===== src/rtl/serial_adder_unit_pkg.sv =====
// Shared constants for the bit-serial arithmetic units: FSM state encodings
// and the add/subtract opcode values, reused by the iterative multiply/divide units.
package serial_adder_unit_pkg;

  typedef enum logic [1:0] {
    StIdle = 2'd0,
    StRun  = 2'd1,
    StDone = 2'd2
  } state_e;

  localparam logic OpAdd = 1'b0;
  localparam logic OpSub = 1'b1;

  // Bit-counter width able to hold the values 0..width.
  function automatic int unsigned count_width(input int unsigned width);
    return $clog2(width + 1);
  endfunction

endpackage


===== src/rtl/serial_adder_unit_full_adder.sv =====
// Single-bit full adder cell: one evaluation per clock in the serial adder.
module serial_adder_unit_full_adder (
  input  logic a_i,
  input  logic b_i,
  input  logic c_i,
  output logic sum_o,
  output logic carry_o
);

  logic half_sum;

  // Sum and carry of three single-bit inputs.
  always_comb begin
    half_sum = a_i ^ b_i;
    sum_o    = half_sum ^ c_i;
    carry_o  = (a_i & b_i) | (c_i & half_sum);
  end

endmodule


===== src/rtl/serial_adder_unit.sv =====
// Bit-serial adder/subtractor. Operands are processed LSB first, one bit per
// clock through a single full adder, with the carry held in a flop between bits.
// Subtraction is A + ~B + 1: B is inverted on acceptance and the carry seeded with 1.
module serial_adder_unit
  import serial_adder_unit_pkg::*;
#(
  parameter int unsigned Width = 32
) (
  input  logic             clk_i,
  input  logic             reset_i,
  input  logic             in_valid_i,
  output logic             in_ready_o,
  input  logic [Width-1:0] a_i,
  input  logic [Width-1:0] b_i,
  input  logic             sub_i,
  output logic             out_valid_o,
  input  logic             out_ready_i,
  output logic [Width-1:0] result_o,
  output logic             carry_out_o,
  output logic             overflow_o
);

  localparam int unsigned CountW = count_width(Width);

  state_e              state_q, state_d;
  logic [Width-1:0]    a_sh_q, a_sh_d;
  logic [Width-1:0]    b_sh_q, b_sh_d;
  logic [Width-1:0]    result_q, result_d;
  logic [CountW-1:0]   cnt_q, cnt_d;
  logic                carry_q, carry_d;
  logic                carry_out_q, carry_out_d;
  logic                overflow_q, overflow_d;

  logic                fa_sum;
  logic                fa_carry;

  serial_adder_unit_full_adder u_full_adder (
    .a_i     (a_sh_q[0]),
    .b_i     (b_sh_q[0]),
    .c_i     (carry_q),
    .sum_o   (fa_sum),
    .carry_o (fa_carry)
  );

  // Next-state logic: accept in IDLE, shift one bit per cycle in RUN, hold in DONE.
  always_comb begin
    state_d     = state_q;
    a_sh_d      = a_sh_q;
    b_sh_d      = b_sh_q;
    result_d    = result_q;
    cnt_d       = cnt_q;
    carry_d     = carry_q;
    carry_out_d = carry_out_q;
    overflow_d  = overflow_q;

    unique case (state_q)
      StIdle: begin
        if (in_valid_i) begin
          a_sh_d   = a_i;
          b_sh_d   = (sub_i == OpSub) ? ~b_i : b_i;
          carry_d  = (sub_i == OpSub);
          cnt_d    = '0;
          result_d = '0;
          state_d  = StRun;
        end
      end
      StRun: begin
        a_sh_d   = a_sh_q >> 1;
        b_sh_d   = b_sh_q >> 1;
        // Sum bits enter at the MSB so that after Width shifts bit 0 sits at the LSB.
        result_d = result_q >> 1;
        result_d[Width-1] = fa_sum;
        carry_d  = fa_carry;
        cnt_d    = cnt_q + CountW'(1);
        if (cnt_q == CountW'(Width - 1)) begin
          carry_out_d = fa_carry;
          // carry_q is the carry into the MSB at this point.
          overflow_d  = carry_q ^ fa_carry;
          state_d     = StDone;
        end
      end
      StDone: begin
        if (out_ready_i) begin
          state_d = StIdle;
        end
      end
      default: begin
        state_d = StIdle;
      end
    endcase
  end

  // State registers with synchronous reset taking priority over everything.
  always_ff @(posedge clk_i) begin
    if (reset_i) begin
      state_q     <= StIdle;
      a_sh_q      <= '0;
      b_sh_q      <= '0;
      result_q    <= '0;
      cnt_q       <= '0;
      carry_q     <= 1'b0;
      carry_out_q <= 1'b0;
      overflow_q  <= 1'b0;
    end else begin
      state_q     <= state_d;
      a_sh_q      <= a_sh_d;
      b_sh_q      <= b_sh_d;
      result_q    <= result_d;
      cnt_q       <= cnt_d;
      carry_q     <= carry_d;
      carry_out_q <= carry_out_d;
      overflow_q  <= overflow_d;
    end
  end

  // Handshake flags decoded from state; data outputs straight from registers.
  always_comb begin
    in_ready_o  = (state_q == StIdle);
    out_valid_o = (state_q == StDone);
    result_o    = result_q;
    carry_out_o = carry_out_q;
    overflow_o  = overflow_q;
  end

endmodule


===== config.mk =====
export PLATFORM = asap7
export DESIGN_NAME = serial_adder_unit
export DESIGN_NICKNAME = d
export VERILOG_FILES = /design/src/rtl/serial_adder_unit_pkg.sv /design/src/rtl/serial_adder_unit_full_adder.sv /design/src/rtl/serial_adder_unit.sv
export SDC_FILE = /design/constraint.sdc
export NUM_CORES = 1
export LEC_CHECK = 0
export ABC_AREA = 1
export BUFFER_PORTS_ARGS = -buffer_cell BUFx4_ASAP7_75t_R
export CAP_MARGIN = 20
export CORE_UTILIZATION = 60
export CORNER = BC
export DETAILED_ROUTE_END_ITERATION = 8
export GPL_TIMING_DRIVEN = 0
export HOLD_SLACK_MARGIN = 5.0
export PLACE_DENSITY = 0.94
export SETUP_SLACK_MARGIN = 30.0
export SLEW_MARGIN = 20
export SYNTH_ARGS = -nofsm -noshare
export SYNTH_HDL_FRONTEND = slang
export SYNTH_SLANG_ARGS = --single-unit

===== constraint.sdc =====
# times in ps, capacitances in fF
create_clock -name clk_i -period 405 [get_ports clk_i]
set_clock_uncertainty 15 [all_clocks]
set_input_delay 101.25 -clock clk_i [delete_from_list [all_inputs] [get_ports clk_i]]
set_output_delay 101.25 -clock clk_i [all_outputs]
set_load 0.5 [all_outputs]

==> out/results.ini, run 1 <==
[setup_path]
crit_fanout = 5
cp-endpoint = out_valid_o
r2r_end = a_sh_q[11]$_SDFFE_PP0P_
arrival_ps = 160
end_kind = primary output
crit_required_ps = 289
critical_path_class = flop to primary output
timing.rr.start = state_q[0]$_SDFFE_PP0P_
ff2ff_path_depth = 6
start_kind = flop
rrSetupSlack_ps = 216
crit_path_start = state_q[0]$_SDFFE_PP0P_

[floorplanning]
die_w_um = 13.6
core_area_um2 = 131
initial_core_util_pct = 61.9
die_area_um2 = 186
ios = 105
rows = 42
die_h_um = 13.6

[placed_design]
hpwl_um = 1080
postPlaceCellArea_um2 = 94.0
finalWeightedCongestion = 0.560
place.port_buffers = 102

[clock_tree]
cts_hold_buf = 0
htreeDepth = 3
clockRootBuffer = BUFx4
cts.sinks = 107
cts_buffers = 9
postCtsSetupRepairBufs = 0
cts.clk_slew.worst_paths_ps = 22
cts_resized = 0
cts_tree = done
clk_latency_ps = 50
clk_path_buf_depth = 2

[global_route]
grt_max_degree = 17
grt_pass1_wl_um = 2370
gr-total-overflow = 0
grt_use_total_pct = 9.81
grt_pass1_vias = 5458

[flow_run]
maxCapViolCount = 0

[synth]
ys_types = 25
synth_seq_cells = 107
yosysWarnings = 1
syn-num-nets = 678
syn_area_per_cell_um2 = 0.133
synth_cells = 608
synth_area_um2 = 81.1
synth_largest_area_cell = DFFHQNx1
synth.area.top_cells = DFFHQNx1 38%, AOI22x1 12%, AOI21x1 10%, NAND2x1 7.7%, XOR2x2 6.3%
ys_seq_area_share_pct = 38.5
netlist.area_leader.share_pct = 38.5

[route]
ant_nets = 0
vias = 5371
viasPerCell = 6.63
firstDrtPassIters = 4
dr.first_iter.drc_count = 68
drc_errors = 0
routed_wl_um = 1400
routedWlPerCell_um = 1.73

[final_layout]
design_area_um2 = 96.0
regArea_um2 = 31.2
fin_util_pct = 73.3
nFillCells = 626
multiInputGateArea_um2 = 41.9
areaGrowthSynthToFinish_pct = 18.4
layout-drive-gt1-share_pct = 33.2
nets = 791
n_antenna_cell = 0

[timing]
setup_violations = 0
hold_viol_final = 0
post-route-min-period_ps = 277
fin_crit_sh_pct = 68.3
grt_setup_unrepaired = false
setup_tns_ps = 0
tightest_slew_ps = 49.7
slew_viol_final = 0
slew_headroom_pct = 84.5
max_freq_mhz = 3610

[power]
power_leakage_nw = 60.1
p_per_area_nw_per_um2 = 10000
irDropWorstVdd_mv = 3.51

[hold_path]
hold_path_depth = 3
min_path_type = flop to flop

[status]
status = complete, no violations

[state kept, by name (all words and copies together), names as in the netlist]
| register | flops |
|---|---|
| result_o | 32 |
| overflow_o | 1 |
| state_q | 2 |
| carry_q | 1 |
| a_sh_q | 32 |
| cnt_q | 6 |
| b_sh_q | 32 |
| carry_out_o | 1 |
[layout make-up]
| class | count | share of cell area, % |
|---|---|---|
| plain buffers | 50 | 4.77 |
| clock buffers | 14 | 1.97 |
| clock inverters | 2 | 0.152 |
| inverters | 79 | 3.61 |
| multi-input cells | 372 | 43.6 |
| flip-flops and latches | 107 | 32.5 |
| well taps | 84 | 2.55 |
| repair buffers | 102 | 10.8 |
[metrics by stage]
| stage | total power, W | std cells | hold WS (ps) | worst slack (ps) |
|---|---|---|---|---|
| 6_report | 0.000960 | 810 | 29.5 | 128 |
| 3_5_place_dp | 0.000725 | 794 | 29.4 | 154 |
| 4_1_cts | 0.000963 | 810 | 29.8 | 126 |
| 2_1_floorplan | 0.000678 | 608 | 27.7 | 182 |
| 5_1_grt | 0.000986 | 810 | 31.9 | 119 |
| 3_3_place_gp | 0.000721 | 794 | 28.8 | 156 |
[logic make-up after synthesis]
| family | after synthesis | synth area share [%] |
|---|---|---|
| compound gates | 216 | 31.4 |
| xor+xnor | 33 | 6.53 |
| fa+ha+maj | 1 | 0.252 |
| buf+inv | 129 | 9.92 |
| flops | 107 | 38.5 |
| simple gates | 122 | 13.4 |
[how the worst min path moves through the flow]
stage                          endpoint                startpoint
2_1_floorplan  carry_out_o$_SDFFE_PP0P_  carry_out_o$_SDFFE_PP0P_
3_3_place_gp   result_o[0]$_SDFFE_PP0P_  result_o[0]$_SDFFE_PP0P_
3_5_place_dp    overflow_o$_SDFFE_PP0P_   overflow_o$_SDFFE_PP0P_
4_1_cts         overflow_o$_SDFFE_PP0P_   overflow_o$_SDFFE_PP0P_
5_1_grt         a_sh_q[26]$_SDFFE_PP0P_   a_sh_q[26]$_SDFFE_PP0P_
6_report        overflow_o$_SDFFE_PP0P_   overflow_o$_SDFFE_PP0P_
[placed cells by master, fill, tap and decap left out, types with 2 or more instances in the layout]
master / Yosys / layout
NOR2x1: 43 / 43
BUFx3: 13 / 13
NAND2x1: 71 / 71
NOR3x1: 2 / 2
OA21x2: 34 / 34
AOI22x1: 64 / 64
AND3x1: 2 / 2
DFFHQNx1: 107 / 107
OAI21x1: 6 / 6
BUFx2: 26 / 27
INVx1: 78 / 78
BUFx4f: 6 / 8
AOI21x1: 72 / 72
INVx3: 0 / 2
AND2x2: 2 / 2
XOR2x2: 32 / 32
BUFx6f: 4 / 4
AO21x1: 38 / 38
BUFx4: 0 / 111
[synthesized netlist by cell type (all sizes together)]
| library cell | number |
|---|---|
| AND2 | 2 |
| AND3 | 2 |
| AO21 | 38 |
| AOI21 | 72 |
| AOI22 | 64 |
| BUF | 50 |
| DFFHQN | 107 |
| FA | 1 |
| INV | 79 |
| NAND2 | 72 |
| NOR2 | 43 |
| NOR3 | 2 |
| OA21 | 34 |
| OA211 | 1 |
| OA22 | 1 |
| OAI21 | 6 |
| OR3 | 1 |
| XNOR2 | 1 |
| XOR2 | 32 |
[critical path, cell delays in order (launching register included)]
cell and delay [ps]:
DFFHQNx1 50, INVx1 23, NOR2x1 16, BUFx4 22
[power breakdown]
part	total [W]	internal, W	switching [W]
Clock	0.000251	0.000120	0.000131
Combinational	0.000260	0.000117	0.000143
Sequential	0.000449	0.000436	0.0000133
Total	0.000960	0.000673	0.000287
[per-layer routing]
metal  track usage, %  routed length (um)  vias up
M4               3.19                 120       67
M6                  0                   0        0
M7                  0                   0        -
M5               3.20                  55        0
M3               19.7                 701      268
M1                  -                   -     2209
M2               21.8                 524     2827
No activity file was read; power rests on OpenSTA's default activity.
==> run 2, diff against run 1 <==
ABC_AREA = 0   (was 1)
CORE_UTILIZATION = 51   (was 60)
PLACE_DENSITY = 0.87   (was 0.94)
clock period = 233 ps   (was 405 ps; I/O delays follow)
==> run 2 against run 1 <==
Effect of this change:
- clock-buffer cell count unchanged
- setup slack worse by 110 ps
- first-iteration DRC count up 85%
- critical endpoint unchanged
- critical path type unchanged
- power up 61%
- wire length down 2.1%
- non-clock buffer count up 6
- register-to-register slack worse by 200 ps
- utilization down 10 points
- synthesized cell count down 17%
- area after synthesis down 9.9%
- cell count down 11%
==> out/results.ini, run 2 <==
[synth]
synth_ff_type = DFFHQNx1
synth_largest_area_cell = DFFHQNx1
netlist.area_leader.share_pct = 42.7  ; +4.2 points
ys_types = 27  ; +8.0%
synthArstFlopShare_pct = 0  ; unchanged
yosysWarnings = 1  ; unchanged
synth_cells = 504  ; -17%
synthTopCellsByCount = 107 x DFFHQNx1, 75 x INVx1, 39 x AND2x2
synth.area.top_cells = DFFHQNx1 43%, AOI221x1 8.7%, AO222x2 7.4%, XOR2x2 7.0%, AO32x1 5.1%
ys_seq_area_share_pct = 42.7  ; +4.2 points
synth_area_um2 = 73.0  ; -9.9%
syn_area_per_cell_um2 = 0.145  ; +8.6%
syn-num-nets = 574  ; -15%
synth_seq_cells = 107  ; unchanged
yosysMostFrequentCell = DFFHQNx1

[power]
p_int_w = 0.00115  ; +70%
clockPowerShare_pct = 29.1  ; +2.9 points
sequentialPowerShare_pct = 50.2  ; +3.4 points
p_switching_w = 0.000400  ; +39%
combPwrFrac_pct = 20.7  ; -6.4 points
p_total_w = 0.00155  ; +61%
switching_share_pct = 25.8  ; -4.0 points
p_per_area_nw_per_um2 = 17300  ; +73%
irDropWorstVdd_mv = 4.55  ; +29%
power_leakage_nw = 56.8  ; -5.5%

[placed_design]
hpwl_um = 1020  ; -5.9%
finalWeightedCongestion = 0.581  ; +3.8%
place_ws_ps = 24.9  ; -129 ps
place.port_buffers = 103  ; +0.98%

[clock_tree]
cts_buffers = 9  ; unchanged
clk_latency_ps = 49  ; about the same
clockRootBuffer = BUFx4
htreeDepth = 3  ; unchanged
cts_tree = done
cts_hold_buf = 0  ; unchanged
clk_path_buf_depth = 2  ; unchanged
cts.clk_slew.worst_paths_ps = 23  ; about the same
cts.sinks = 107  ; unchanged

[route]
routed_wl_um = 1370  ; -2.1%
drc_errors = 0  ; unchanged
routedWlPerCell_um = 1.91  ; +10%
wl_m4_um = 124  ; +3.3%
ant_nets = 0  ; unchanged
wl_m3_um = 651  ; -7.1%
firstDrtPassIters = 3  ; -1
dr.first_iter.drc_count = 126  ; +85%
wirelength_m2_um = 534  ; +1.9%
vias = 5162  ; -3.9%
viasPerCell = 7.18  ; +8.3%

[timing]
slew_viol_final = 0  ; unchanged
slew_headroom_pct = 86.6  ; +2.2 points
fin_crit_sh_pct = 93.9
setup_violations = 0  ; unchanged
max_freq_mhz = 4570
post-route-min-period_ps = 219
tightest_slew_ps = 42.7  ; -6.96 ps
hold_viol_final = 0  ; unchanged
grt_setup_unrepaired = true
setup_slack_ps = 14.2  ; -114 ps
setup_tns_ps = 0  ; unchanged

[floorplanning]
die_w_um = 14.0  ; +2.5%
core_area_um2 = 142  ; +8.2%
die_area_um2 = 195  ; +5.1%
ios = 105  ; unchanged
initial_core_util_pct = 51.5  ; -10 points
die_h_um = 14.0  ; +2.5%
rows = 44  ; +4.8%

[status]
status = complete, no violations

[setup_path]
crit_required_ps = 160  ; -129 ps
end_kind = primary output
start_kind = flop
critical_path_class = flop to primary output
arrival_ps = 146  ; -15 ps
crit_fanout = 4  ; -1

[hold_path]
min_path_type = input pin to flop

[final_layout]
layout_common_cells = 111 x BUFx4, 105 x DFFHQNx1, 75 x INVx1
final_common_cell = BUFx4
layout-drive-gt1-share_pct = 51.0  ; +18 points
areaGrowthSynthToFinish_pct = 22.5
nFillCells = 643  ; +2.7%
nets = 697  ; -12%
n_antenna_cell = 0  ; unchanged

[flow_run]
maxCapViolCount = 0  ; unchanged

[global_route]
gr-total-overflow = 0  ; unchanged
grt_pass1_wl_um = 2240  ; -5.5%
grt_max_degree = 17  ; unchanged
grt_pass1_vias = 4879  ; -11%
grt_use_total_pct = 8.69  ; -1.1 points

run 2: cell types whose count changed in the layout (fill, tap and decap cells not counted), sizes merged, moves of 6 or more:
cell,previous run,this run
BUF,166,172
NOR2,43,3
NAND2,72,36
AOI22,64,0
AO21,38,3
AOI221,0,31
AND2,2,39
OR3,1,9
AO32,0,32
AO222,0,31
AOI21,72,3
run 2: critical path, cell delays in order, from the launching register on:
cell and delay [ps]:
DFFHQNx2 47, BUFx6f 18, INVx4 6, AND2x4 13, BUFx6f 11
run 2: through the flow:
| stage | hold WS (ps) | std cells | instance area [um^2] | util, % |
|---|---|---|---|---|
| after floorplan | 25.3 | 504 | 73.0 | - |
| after global placement | 26.6 | 695 | 86.1 | 60.7 |
| after detailed placement | 26.4 | 695 | 86.1 | 60.7 |
| after CTS | 14.8 | 714 | 88.9 | 62.7 |
| after global routing | 11.4 | 719 | 89.4 | 63.1 |
| final | 15.2 | 719 | 89.4 | 63.1 |
run 2: cell type report:
type / count / area [um^2] / area share (%)
Clock buffer: 14 / 1.97 / 2.20
Tap cell: 88 / 2.57 / 2.87
Buffer: 46 / 3.86 / 4.32
Timing Repair Buffer: 112 / 11.4 / 12.7
Sequential cell: 107 / 31.2 / 34.9
Multi-Input combinational cell: 274 / 34.9 / 39.0
Inverter: 77 / 3.44 / 3.85
Clock inverter: 1 / 0.117 / 0.130
run 2: power by group through the flow:
stage	sequential (W)	combinational (W)	clock [W]
3_3_place_gp	0.000803	0.000307	0
3_5_place_dp	0.000803	0.000311	0
4_1_cts	0.000776	0.000314	0.000454
6_report	0.000776	0.000320	0.000450
5_1_grt	0.000778	0.000334	0.000473
2_1_floorplan	0.000800	0.000240	0
run 2: cell families after synthesis:
logic type	count (synthesis)	share of synthesized area, %
adder cells (fa/ha/maj)	1	0.279
AND/OR/NAND/NOR	96	11.7
buffers and inverters	123	9.70
AO/OA/AOI/OAI	144	28.4
XOR/XNOR	33	7.25
flip-flops	107	42.7
run 2: worst paths after layout:
path | from | end | slack [ps] | depth (start not counted)
setup / recovery | state_q[1]$_SDFFE_PP0P_ | out_valid_o | 14 | 4
hold reg to reg | a_sh_q[10]$_SDFFE_PP0P_ | a_sh_q[10]$_SDFFE_PP0P_ | 27 | 1
hold / removal | out_ready_i | state_q[1]$_SDFFE_PP0P_ | 15 | 3
setup reg to reg | state_q[0]$_SDFFE_PP0P_ | b_sh_q[31]$_SDFFE_PP0P_ | 18 | 8
run 2: metal layers:
| layer | vias up | track usage, % | part of all wire (%) |
|---|---|---|---|
| M1 | 2023 | - | - |
| M2 | 2759 | 19.8 | 39 |
| M3 | 315 | 16.5 | 47 |
| M4 | 65 | 2.88 | 9.0 |
| M5 | 0 | 3.33 | 4.5 |
| M6 | 0 | 0 | 0 |
| M7 | - | 0 | 0 |
run 2: what timing repair did:
item,CTS,global route
cloned,0,2
endpoints found under the hold margin,0,0
setup endpoints to repair,2,6
setup buffers,4,3
pin swaps,0,3
gates resized for setup,12,2
